### config.mk
export PLATFORM = asap7
export DESIGN_NAME = tiny_host_ctrl_flat
export DESIGN_NICKNAME = d
export VERILOG_FILES = /design/src/rtl/tiny_host_ctrl_pkg.sv /design/src/rtl/tiny_host_ctrl_if.sv /design/src/rtl/tiny_host_ctrl_watchdog.sv /design/src/rtl/tiny_host_ctrl.sv /design/src/flat_wrapper.sv
export SDC_FILE = /design/constraint.sdc
export NUM_CORES = 1
export LEC_CHECK = 0
export ABC_AREA = 1
export BUFFER_PORTS_ARGS = -buffer_cell BUFx3_ASAP7_75t_R
export CORE_AREA = 1 1 27.2 27.4
export CORNER = BC
export DETAILED_ROUTE_END_ITERATION = 16
export DIE_AREA = 0 0 28.2 28.4
export HOLD_SLACK_MARGIN = 10.0
export MAX_ROUTING_LAYER = M5
export PLACE_DENSITY = 0.67
export SLEW_MARGIN = 5
export SYNTH_ARGS = -nofsm -noshare
export SYNTH_HDL_FRONTEND = slang
export SYNTH_HIERARCHICAL = 1
export SYNTH_MINIMUM_KEEP_SIZE = 0
export SYNTH_SLANG_ARGS = --single-unit
### constraint.sdc
# times in ps, capacitances in fF
create_clock -name clk -period 460 [get_ports clk]
set_input_delay 92 -clock clk [delete_from_list [all_inputs] [get_ports clk]]
set_output_delay 92 -clock clk [all_outputs]
set_load 1 [all_outputs]
### src/rtl/tiny_host_ctrl_pkg.sv
// Shared types and defaults for the tiny pairing core host controller.
package tiny_ctrl_pkg;

    localparam int W_DEF      = 198;
    localparam int AW_DEF     = 6;
    localparam int RD_LAT_DEF = 1;

    typedef enum logic [2:0] {
        ST_IDLE,
        ST_LOAD,
        ST_KICK,
        ST_WAIT,
        ST_RADDR,
        ST_RDATA,
        ST_ERR
    } state_e;

    // Bits needed to hold 0..n, never less than one.
    function automatic int cnt_w(input int n);
        return (n < 1) ? 1 : $clog2(n + 1);
    endfunction

endpackage

### src/rtl/tiny_host_ctrl_if.sv
// Host-side operand/result streams of the controller.
interface tiny_host_ctrl_if
    import tiny_ctrl_pkg::*;
#(
    parameter int W = W_DEF
);
    logic         in_valid;
    logic         in_ready;
    logic [W-1:0] in_data;
    logic         out_valid;
    logic         out_ready;
    logic [W-1:0] out_data;
    logic         out_last;

    modport slave (
        input  in_valid, in_data, out_ready,
        output in_ready, out_valid, out_data, out_last
    );

    modport master (
        output in_valid, in_data, out_ready,
        input  in_ready, out_valid, out_data, out_last
    );
endinterface

### src/rtl/tiny_host_ctrl_watchdog.sv
// Saturating cycle counter guarding the wait for core completion.
module tiny_ctrl_watchdog #(
    parameter int TO_W = 20
) (
    input  logic clk,
    input  logic reset,
    input  logic clr,
    input  logic en,
    output logic at_zero,
    output logic expired
);

    logic [TO_W-1:0] cnt_q, cnt_d;

    assign expired = &cnt_q;
    assign at_zero = (cnt_q == '0);

    // Clear wins; otherwise count up and stick at all-ones.
    always_comb begin
        cnt_d = cnt_q;
        if (clr)
            cnt_d = '0;
        else if (en && !expired)
            cnt_d = cnt_q + TO_W'(1);
    end

    // Counter register.
    always_ff @(posedge clk) begin
        if (!reset)
            cnt_q <= '0;
        else
            cnt_q <= cnt_d;
    end

endmodule

### src/rtl/tiny_host_ctrl.sv
// Host sequencer: load operands into core RAM, run the core, drain results.
module tiny_host_ctrl
    import tiny_ctrl_pkg::*;
#(
    parameter int W        = W_DEF,
    parameter int AW       = AW_DEF,
    parameter int IN_BASE  = 0,
    parameter int N_IN     = 6,
    parameter int OUT_BASE = 9,
    parameter int N_OUT    = 6,
    parameter int RD_LAT   = RD_LAT_DEF,
    parameter int TO_W     = 20
) (
    input  logic          clk,
    input  logic          reset,
    input  logic          start,
    output logic          busy,
    output logic          err_timeout,
    tiny_host_ctrl_if.slave host,
    output logic          core_reset,
    output logic          core_sel,
    output logic [AW-1:0] core_addr,
    output logic          core_w,
    output logic [W-1:0]  core_data,
    input  logic [W-1:0]  core_out,
    input  logic          core_done
);

    localparam int CW = cnt_w((N_IN > N_OUT) ? N_IN : N_OUT);
    localparam int LW = cnt_w(RD_LAT);
    localparam logic [AW-1:0] IN_BASE_A  = AW'(IN_BASE);
    localparam logic [AW-1:0] OUT_BASE_A = AW'(OUT_BASE);

    state_e          state_q, state_d;
    logic [CW-1:0]   cnt_q, cnt_d, cnt_inc;
    logic [LW-1:0]   lat_q, lat_d;
    logic            busy_q, busy_d;
    logic            in_ready_q, in_ready_d;
    logic            out_valid_q, out_valid_d;
    logic            out_last_q, out_last_d;
    logic [W-1:0]    out_data_q, out_data_d;
    logic            err_q, err_d;
    logic            core_reset_q, core_reset_d;
    logic            core_sel_q, core_sel_d;
    logic [AW-1:0]   core_addr_q, core_addr_d;
    logic            core_w_q, core_w_d;
    logic [W-1:0]    core_data_q, core_data_d;
    logic            wd_first, wd_expired;

    // Timer only runs while waiting on the core; any other state holds it at zero.
    tiny_ctrl_watchdog #(.TO_W(TO_W)) u_wd (
        .clk     (clk),
        .reset   (reset),
        .clr     (state_q != ST_WAIT),
        .en      (state_q == ST_WAIT),
        .at_zero (wd_first),
        .expired (wd_expired)
    );

    assign cnt_inc = cnt_q + CW'(1);

    // Next-state and next-output logic; every output is set one cycle ahead.
    always_comb begin
        state_d      = state_q;
        cnt_d        = cnt_q;
        lat_d        = lat_q;
        busy_d       = busy_q;
        in_ready_d   = in_ready_q;
        out_valid_d  = out_valid_q;
        out_last_d   = out_last_q;
        out_data_d   = out_data_q;
        err_d        = err_q;
        core_reset_d = core_reset_q;
        core_sel_d   = core_sel_q;
        core_addr_d  = core_addr_q;
        core_w_d     = 1'b0;
        core_data_d  = core_data_q;
        unique case (state_q)
            ST_IDLE, ST_ERR: begin
                if (start) begin
                    state_d    = ST_LOAD;
                    cnt_d      = '0;
                    busy_d     = 1'b1;
                    in_ready_d = 1'b1;
                    err_d      = 1'b0;
                end
            end
            ST_LOAD: begin
                if (host.in_valid && in_ready_q) begin
                    core_w_d    = 1'b1;
                    core_addr_d = IN_BASE_A + AW'(cnt_q);
                    core_data_d = host.in_data;
                    cnt_d       = cnt_inc;
                    if (cnt_q == CW'(N_IN - 1)) begin
                        in_ready_d = 1'b0;
                        state_d    = ST_KICK;
                    end
                end
            end
            ST_KICK: begin
                // Hold the core in reset for one cycle with its FSM owning the RAM port.
                core_sel_d   = 1'b0;
                core_reset_d = 1'b1;
                state_d      = ST_WAIT;
            end
            ST_WAIT: begin
                core_reset_d = 1'b0;
                core_sel_d   = 1'b0;
                // done seen in the first cycle predates the core's release, so skip it.
                if (core_done && !wd_first) begin
                    state_d      = ST_RADDR;
                    cnt_d        = '0;
                    lat_d        = '0;
                    core_reset_d = 1'b1;
                    core_sel_d   = 1'b1;
                    core_addr_d  = OUT_BASE_A;
                end else if (wd_expired) begin
                    state_d      = ST_ERR;
                    err_d        = 1'b1;
                    busy_d       = 1'b0;
                    core_reset_d = 1'b1;
                    core_sel_d   = 1'b1;
                end
            end
            ST_RADDR: begin
                // Address is on the port from the first RADDR cycle; core_out is valid RD_LAT later.
                if (lat_q == LW'(RD_LAT)) begin
                    out_data_d  = core_out;
                    out_valid_d = 1'b1;
                    out_last_d  = (cnt_q == CW'(N_OUT - 1));
                    state_d     = ST_RDATA;
                end else begin
                    lat_d = lat_q + LW'(1);
                end
            end
            ST_RDATA: begin
                if (host.out_ready) begin
                    out_valid_d = 1'b0;
                    out_last_d  = 1'b0;
                    if (out_last_q) begin
                        state_d = ST_IDLE;
                        busy_d  = 1'b0;
                    end else begin
                        cnt_d       = cnt_inc;
                        lat_d       = '0;
                        core_addr_d = OUT_BASE_A + AW'(cnt_inc);
                        state_d     = ST_RADDR;
                    end
                end
            end
            default: state_d = ST_IDLE;
        endcase
    end

    // State and output registers with synchronous active-low reset.
    always_ff @(posedge clk) begin
        if (!reset) begin
            state_q      <= ST_IDLE;
            cnt_q        <= '0;
            lat_q        <= '0;
            busy_q       <= 1'b0;
            in_ready_q   <= 1'b0;
            out_valid_q  <= 1'b0;
            out_last_q   <= 1'b0;
            out_data_q   <= '0;
            err_q        <= 1'b0;
            core_reset_q <= 1'b1;
            core_sel_q   <= 1'b1;
            core_addr_q  <= '0;
            core_w_q     <= 1'b0;
            core_data_q  <= '0;
        end else begin
            state_q      <= state_d;
            cnt_q        <= cnt_d;
            lat_q        <= lat_d;
            busy_q       <= busy_d;
            in_ready_q   <= in_ready_d;
            out_valid_q  <= out_valid_d;
            out_last_q   <= out_last_d;
            out_data_q   <= out_data_d;
            err_q        <= err_d;
            core_reset_q <= core_reset_d;
            core_sel_q   <= core_sel_d;
            core_addr_q  <= core_addr_d;
            core_w_q     <= core_w_d;
            core_data_q  <= core_data_d;
        end
    end

    assign busy           = busy_q;
    assign err_timeout    = err_q;
    assign host.in_ready  = in_ready_q;
    assign host.out_valid = out_valid_q;
    assign host.out_last  = out_last_q;
    assign host.out_data  = out_data_q;
    assign core_reset     = core_reset_q;
    assign core_sel       = core_sel_q;
    assign core_addr      = core_addr_q;
    assign core_w         = core_w_q;
    assign core_data      = core_data_q;

endmodule

### src/flat_wrapper.sv
// flat-port wrapper written by rule: the top's interface ports become plain ports
module tiny_host_ctrl_flat import tiny_ctrl_pkg::*;
#(
    parameter int W        = W_DEF,
    parameter int AW       = AW_DEF,
    parameter int IN_BASE  = 0,
    parameter int N_IN     = 6,
    parameter int OUT_BASE = 9,
    parameter int N_OUT    = 6,
    parameter int RD_LAT   = RD_LAT_DEF,
    parameter int TO_W     = 20
)
  (clk, reset, start, busy, err_timeout, core_reset, core_sel, core_addr, core_w, core_data, core_out, core_done, host_in_valid, host_in_data, host_out_ready, host_in_ready, host_out_valid, host_out_data, host_out_last);
  tiny_host_ctrl_if #(.W(W)) host_i ();
  input  logic clk;
  input  logic reset;
  input  logic start;
  output logic busy;
  output logic err_timeout;
  output logic core_reset;
  output logic core_sel;
  output logic [AW-1:0] core_addr;
  output logic core_w;
  output logic [W-1:0] core_data;
  input  logic [W-1:0] core_out;
  input  logic core_done;
  input wire logic [$bits(host_i.in_valid)-1:0] host_in_valid;
  input wire logic [$bits(host_i.in_data)-1:0] host_in_data;
  input wire logic [$bits(host_i.out_ready)-1:0] host_out_ready;
  output wire logic [$bits(host_i.in_ready)-1:0] host_in_ready;
  output wire logic [$bits(host_i.out_valid)-1:0] host_out_valid;
  output wire logic [$bits(host_i.out_data)-1:0] host_out_data;
  output wire logic [$bits(host_i.out_last)-1:0] host_out_last;
  assign host_i.in_valid = host_in_valid;
  assign host_i.in_data = host_in_data;
  assign host_i.out_ready = host_out_ready;
  assign host_in_ready = host_i.in_ready;
  assign host_out_valid = host_i.out_valid;
  assign host_out_data = host_i.out_data;
  assign host_out_last = host_i.out_last;
  tiny_host_ctrl #(.W(W), .AW(AW), .IN_BASE(IN_BASE), .N_IN(N_IN), .OUT_BASE(OUT_BASE), .N_OUT(N_OUT), .RD_LAT(RD_LAT), .TO_W(TO_W)) u_core (.clk(clk), .reset(reset), .start(start), .busy(busy), .err_timeout(err_timeout), .host(host_i), .core_reset(core_reset), .core_sel(core_sel), .core_addr(core_addr), .core_w(core_w), .core_data(core_data), .core_out(core_out), .core_done(core_done));
endmodule
==> impl_results.md <==
- Status: completed
- Std cell rows: 97
- Final hold vios: 0
- TritonCTS clock tree: done
- GRT Total Usage: 0.144
- Mapped Avg Cell Area: 0.130 um^2
- Diodes inserted: 0
- Largest net degree at the start of global routing: 166
- Slew of the pin with the lowest slew margin: 273 ps
- Routed length on M4: 873 um
- Post-synthesis sequential element count: 436
- Fill count: 3500
- Tcrit/Tclk final: 0.799
- Sequential Area: 127 um^2
- Part of the power in registers: 0.470
- Final-report setup violation count: 0
- LEAKAGE: 0.255 uW
- Period minus WS final: 368 ps
- Die H: 28.4 um
- Syn Nets: 2464
- Cts bufs inserted: 24
- CP startpoint kind: flip-flop
- Worst Path Required: 520 ps
- Crit path max fanout: 83
- Top cell type's share of synthesized area: 0.475
- Clock skew: 8.89 ps
- Dpl cells: 2995
- Core footprint: 685 um^2
- Post-CTS resize count: 0
- Delay-heaviest family, CP: flip-flops
- Aggregate routed wire length: 7800 um
- Max clock buf depth: 3
- Cts hold-fix bufs: 0
- R2R setup slack: 92 ps
- Reg-to-reg critical path endpoint: u_core/host.out_data[84]
- Max cap viols: 0
- Share of layout cells above drive strength 1: 0.613
- Slowest CP cell: DFFHQNx1
- Psw: 884 uW
- Nets: 3181
- CP Class: reg -> reg
- Average wire per standard cell: 2.57 um
- Peak supply drop: 0.00406 V
- Hold Path Depth: 2
- Synthesis warning total: 34
- Die Width: 28.2 um
- Port buffer count: 810
- Slew HR: 0.146
- Slew Viols, Final: 0
- M3 routed WL: 3350 um
- Final ANT Viol Nets: 0
- Final core utilization: 0.504
- Internal power: 2540 uW
- PD cells: 9920 nW/um^2
- Clk sinks: 436
- Unrepaired setup endpoints after global routing: no
- FMAX: 2720 MHz
- DRC viols: 0
- FF-to-FF path depth: 8
- Crit-path max cell delay: 85 ps
- WHS Endpoint: u_core/core_data[46]
- TritonRoute pass-1 iters: 4
- Commonest non-fill, non-tap cell in the layout: BUFx3
- Top post-synthesis cells by area: DFFHQNx1 (48%), OA21x2 (30%), INVx1 (7.3%)
- Area Overhead vs Synth: 28.9%
- Clock network power share: 0.319
- Clk slew on worst S/H paths: 19 ps
- Commonest cells after routing, fill and taps aside: BUFx3 (822), OA21x2 (796), INVx1 (447)
- Post-Syn Area: 267 um^2
- IO Count: 812
- Routed vias/inst: 6.74
- Die area: 801 um^2
- Initial Utilization: 0.391
- DR iter-0 viols: 316
- Root buf cell: BUFx8
- Placer congestion estimate: 0.650
- Post-CTS setup buffer count: 0
- Footprint of the multi-input gates: 107 um^2
- Unique masters post-synth: 35
- CP Data Arrival Time: 427 ps
- CP bufs+invs: 3
- M2 Wirelength: 2790 um
- First-pass GRT wire length: 11200 um
- Switching Fraction: 0.258
- Hold Crit Start: host_in_data[46]
- Vias in the first global route: 19300
- CP endpoint kind: flip-flop
- Min-delay worst type: in -> reg
- Via Count: 20500
- Cells after synthesis: 2062
- Worst skew pair latency: 73 ps
- Combinational Power Share: 0.211
- Reg2Reg Launch Point: u_core/state_q[2]
- DP Wirelength: 5920 um
- Grt ovf: 0
- Post-synthesis sequential area ratio: 0.475
- Sum of negative setup slack: 0 ps
- H-tree Lvls: 1
- Critical Path, Cell by Cell: INVx8 -> NAND2x2 -> NOR2x2 -> NAND2x2 -> BUFx6f -> BUFx16f -> OA21x2 -> OA21x2
- Dominant cell type by area after synthesis: DFFHQNx1
- Finished Layout Cells: 3037
-- cells in the mapped netlist (all sizes together) --
master and count:
AND3 5, AOI211 1, BUF 141, XNOR2 1, AND4 5, AND5 1
OAI21 24, AND2 13, NAND2 53, NOR2 59, OA21 796, INV 452
OA211 1, TIELO 1, XOR2 4, DFFHQN 436, NOR3 7, AO221 1
AOI21 29, AO21 12, NAND3 20
-- final cells by class --
cell class / instances / share of cell area
timing repair buffer: 832 / 0.213
sequential: 436 / 0.369
tie: 1 / 0.000127
multi-input combinational: 1032 / 0.311
clock inverter: 6 / 0.00127
clock buffer: 35 / 0.0269
tap: 243 / 0.0205
inverter: 452 / 0.0582
-- power by group through the flow --
stage | Sequential, uW | Combinational (uW) | Clock [uW]
after floorplan | 1640 | 493 | 0
after global placement | 1660 | 708 | 0
after detailed placement | 1660 | 714 | 0
after CTS | 1610 | 717 | 1100
after global routing | 1610 | 748 | 1140
final | 1610 | 720 | 1090
-- per-layer routing --
layer  part of all wire  vias up  track usage
M2                 0.36    10500        0.236
M6                    0        0            -
M1                    -     7949            -
M3                 0.43     1372        0.206
M7                    0        -            -
M5                 0.10        0       0.0560
M4                 0.11      605       0.0478
-- how the worst max path moves through the flow --
stage	startpoint	to	slack, ps	cells after the start
after detailed placement	u_core/state_q[2]	u_core/host.out_data[76]	143	7
after global placement	u_core/state_q[2]	u_core/host.out_data[84]	150	7
after floorplan	u_core/state_q[0]	u_core/u_wd/cnt_q[5]	224	11
final	u_core/state_q[2]	u_core/host.out_data[84]	92	8
after CTS	u_core/state_q[2]	u_core/host.out_data[84]	142	7
after global routing	u_core/state_q[2]	u_core/host.out_data[84]	85	8
-- stage by stage --
step | power (uW) | hold slack (ps) | area (um^2) | setup slack, ps
global placement | 2370 | 39.5 | 335 | 150
detailed placement | 2370 | 39.3 | 335 | 143
CTS | 3430 | 16.8 | 345 | 142
global route | 3500 | 20.2 | 345 | 85.2
finish | 3420 | 24.5 | 345 | 92.4
floorplan | 2140 | 37.9 | 267 | 224
-- worst register-to-register path: cells and delay by family, from the launching register on --
kind | cells | stage delay (ps)
buf+inv | 3 | 135
flops | 1 | 85
simple gates | 3 | 46
compound gates | 2 | 89
-- logic make-up after synthesis --
| logic type | synth area share |
|---|---|
| other | 0.000164 |
| and+or+nand+nor | 0.0656 |
| AOI/OAI and AO/OA | 0.332 |
| DFF | 0.475 |
| buffers and inverters | 0.124 |
| xor gates and xnor gates | 0.00300 |
-- state kept, by name, indices dropped and copies added (netlist names) --
| signal | flops |
|---|---|
| u_core/busy | 1 |
| u_core/cnt_q | 3 |
| u_core/core_addr | 5 |
| u_core/core_data | 198 |
| u_core/core_reset | 1 |
| u_core/core_sel | 1 |
| u_core/core_w | 1 |
| u_core/err_timeout | 1 |
| u_core/host.in_ready | 1 |
| u_core/host.out_data | 198 |
| u_core/host.out_last | 1 |
| u_core/host.out_valid | 1 |
| u_core/lat_q | 1 |
| u_core/state_q | 3 |
| u_core/u_wd/cnt_q | 20 |
Note: power is estimated with default switching activity, not from simulation.
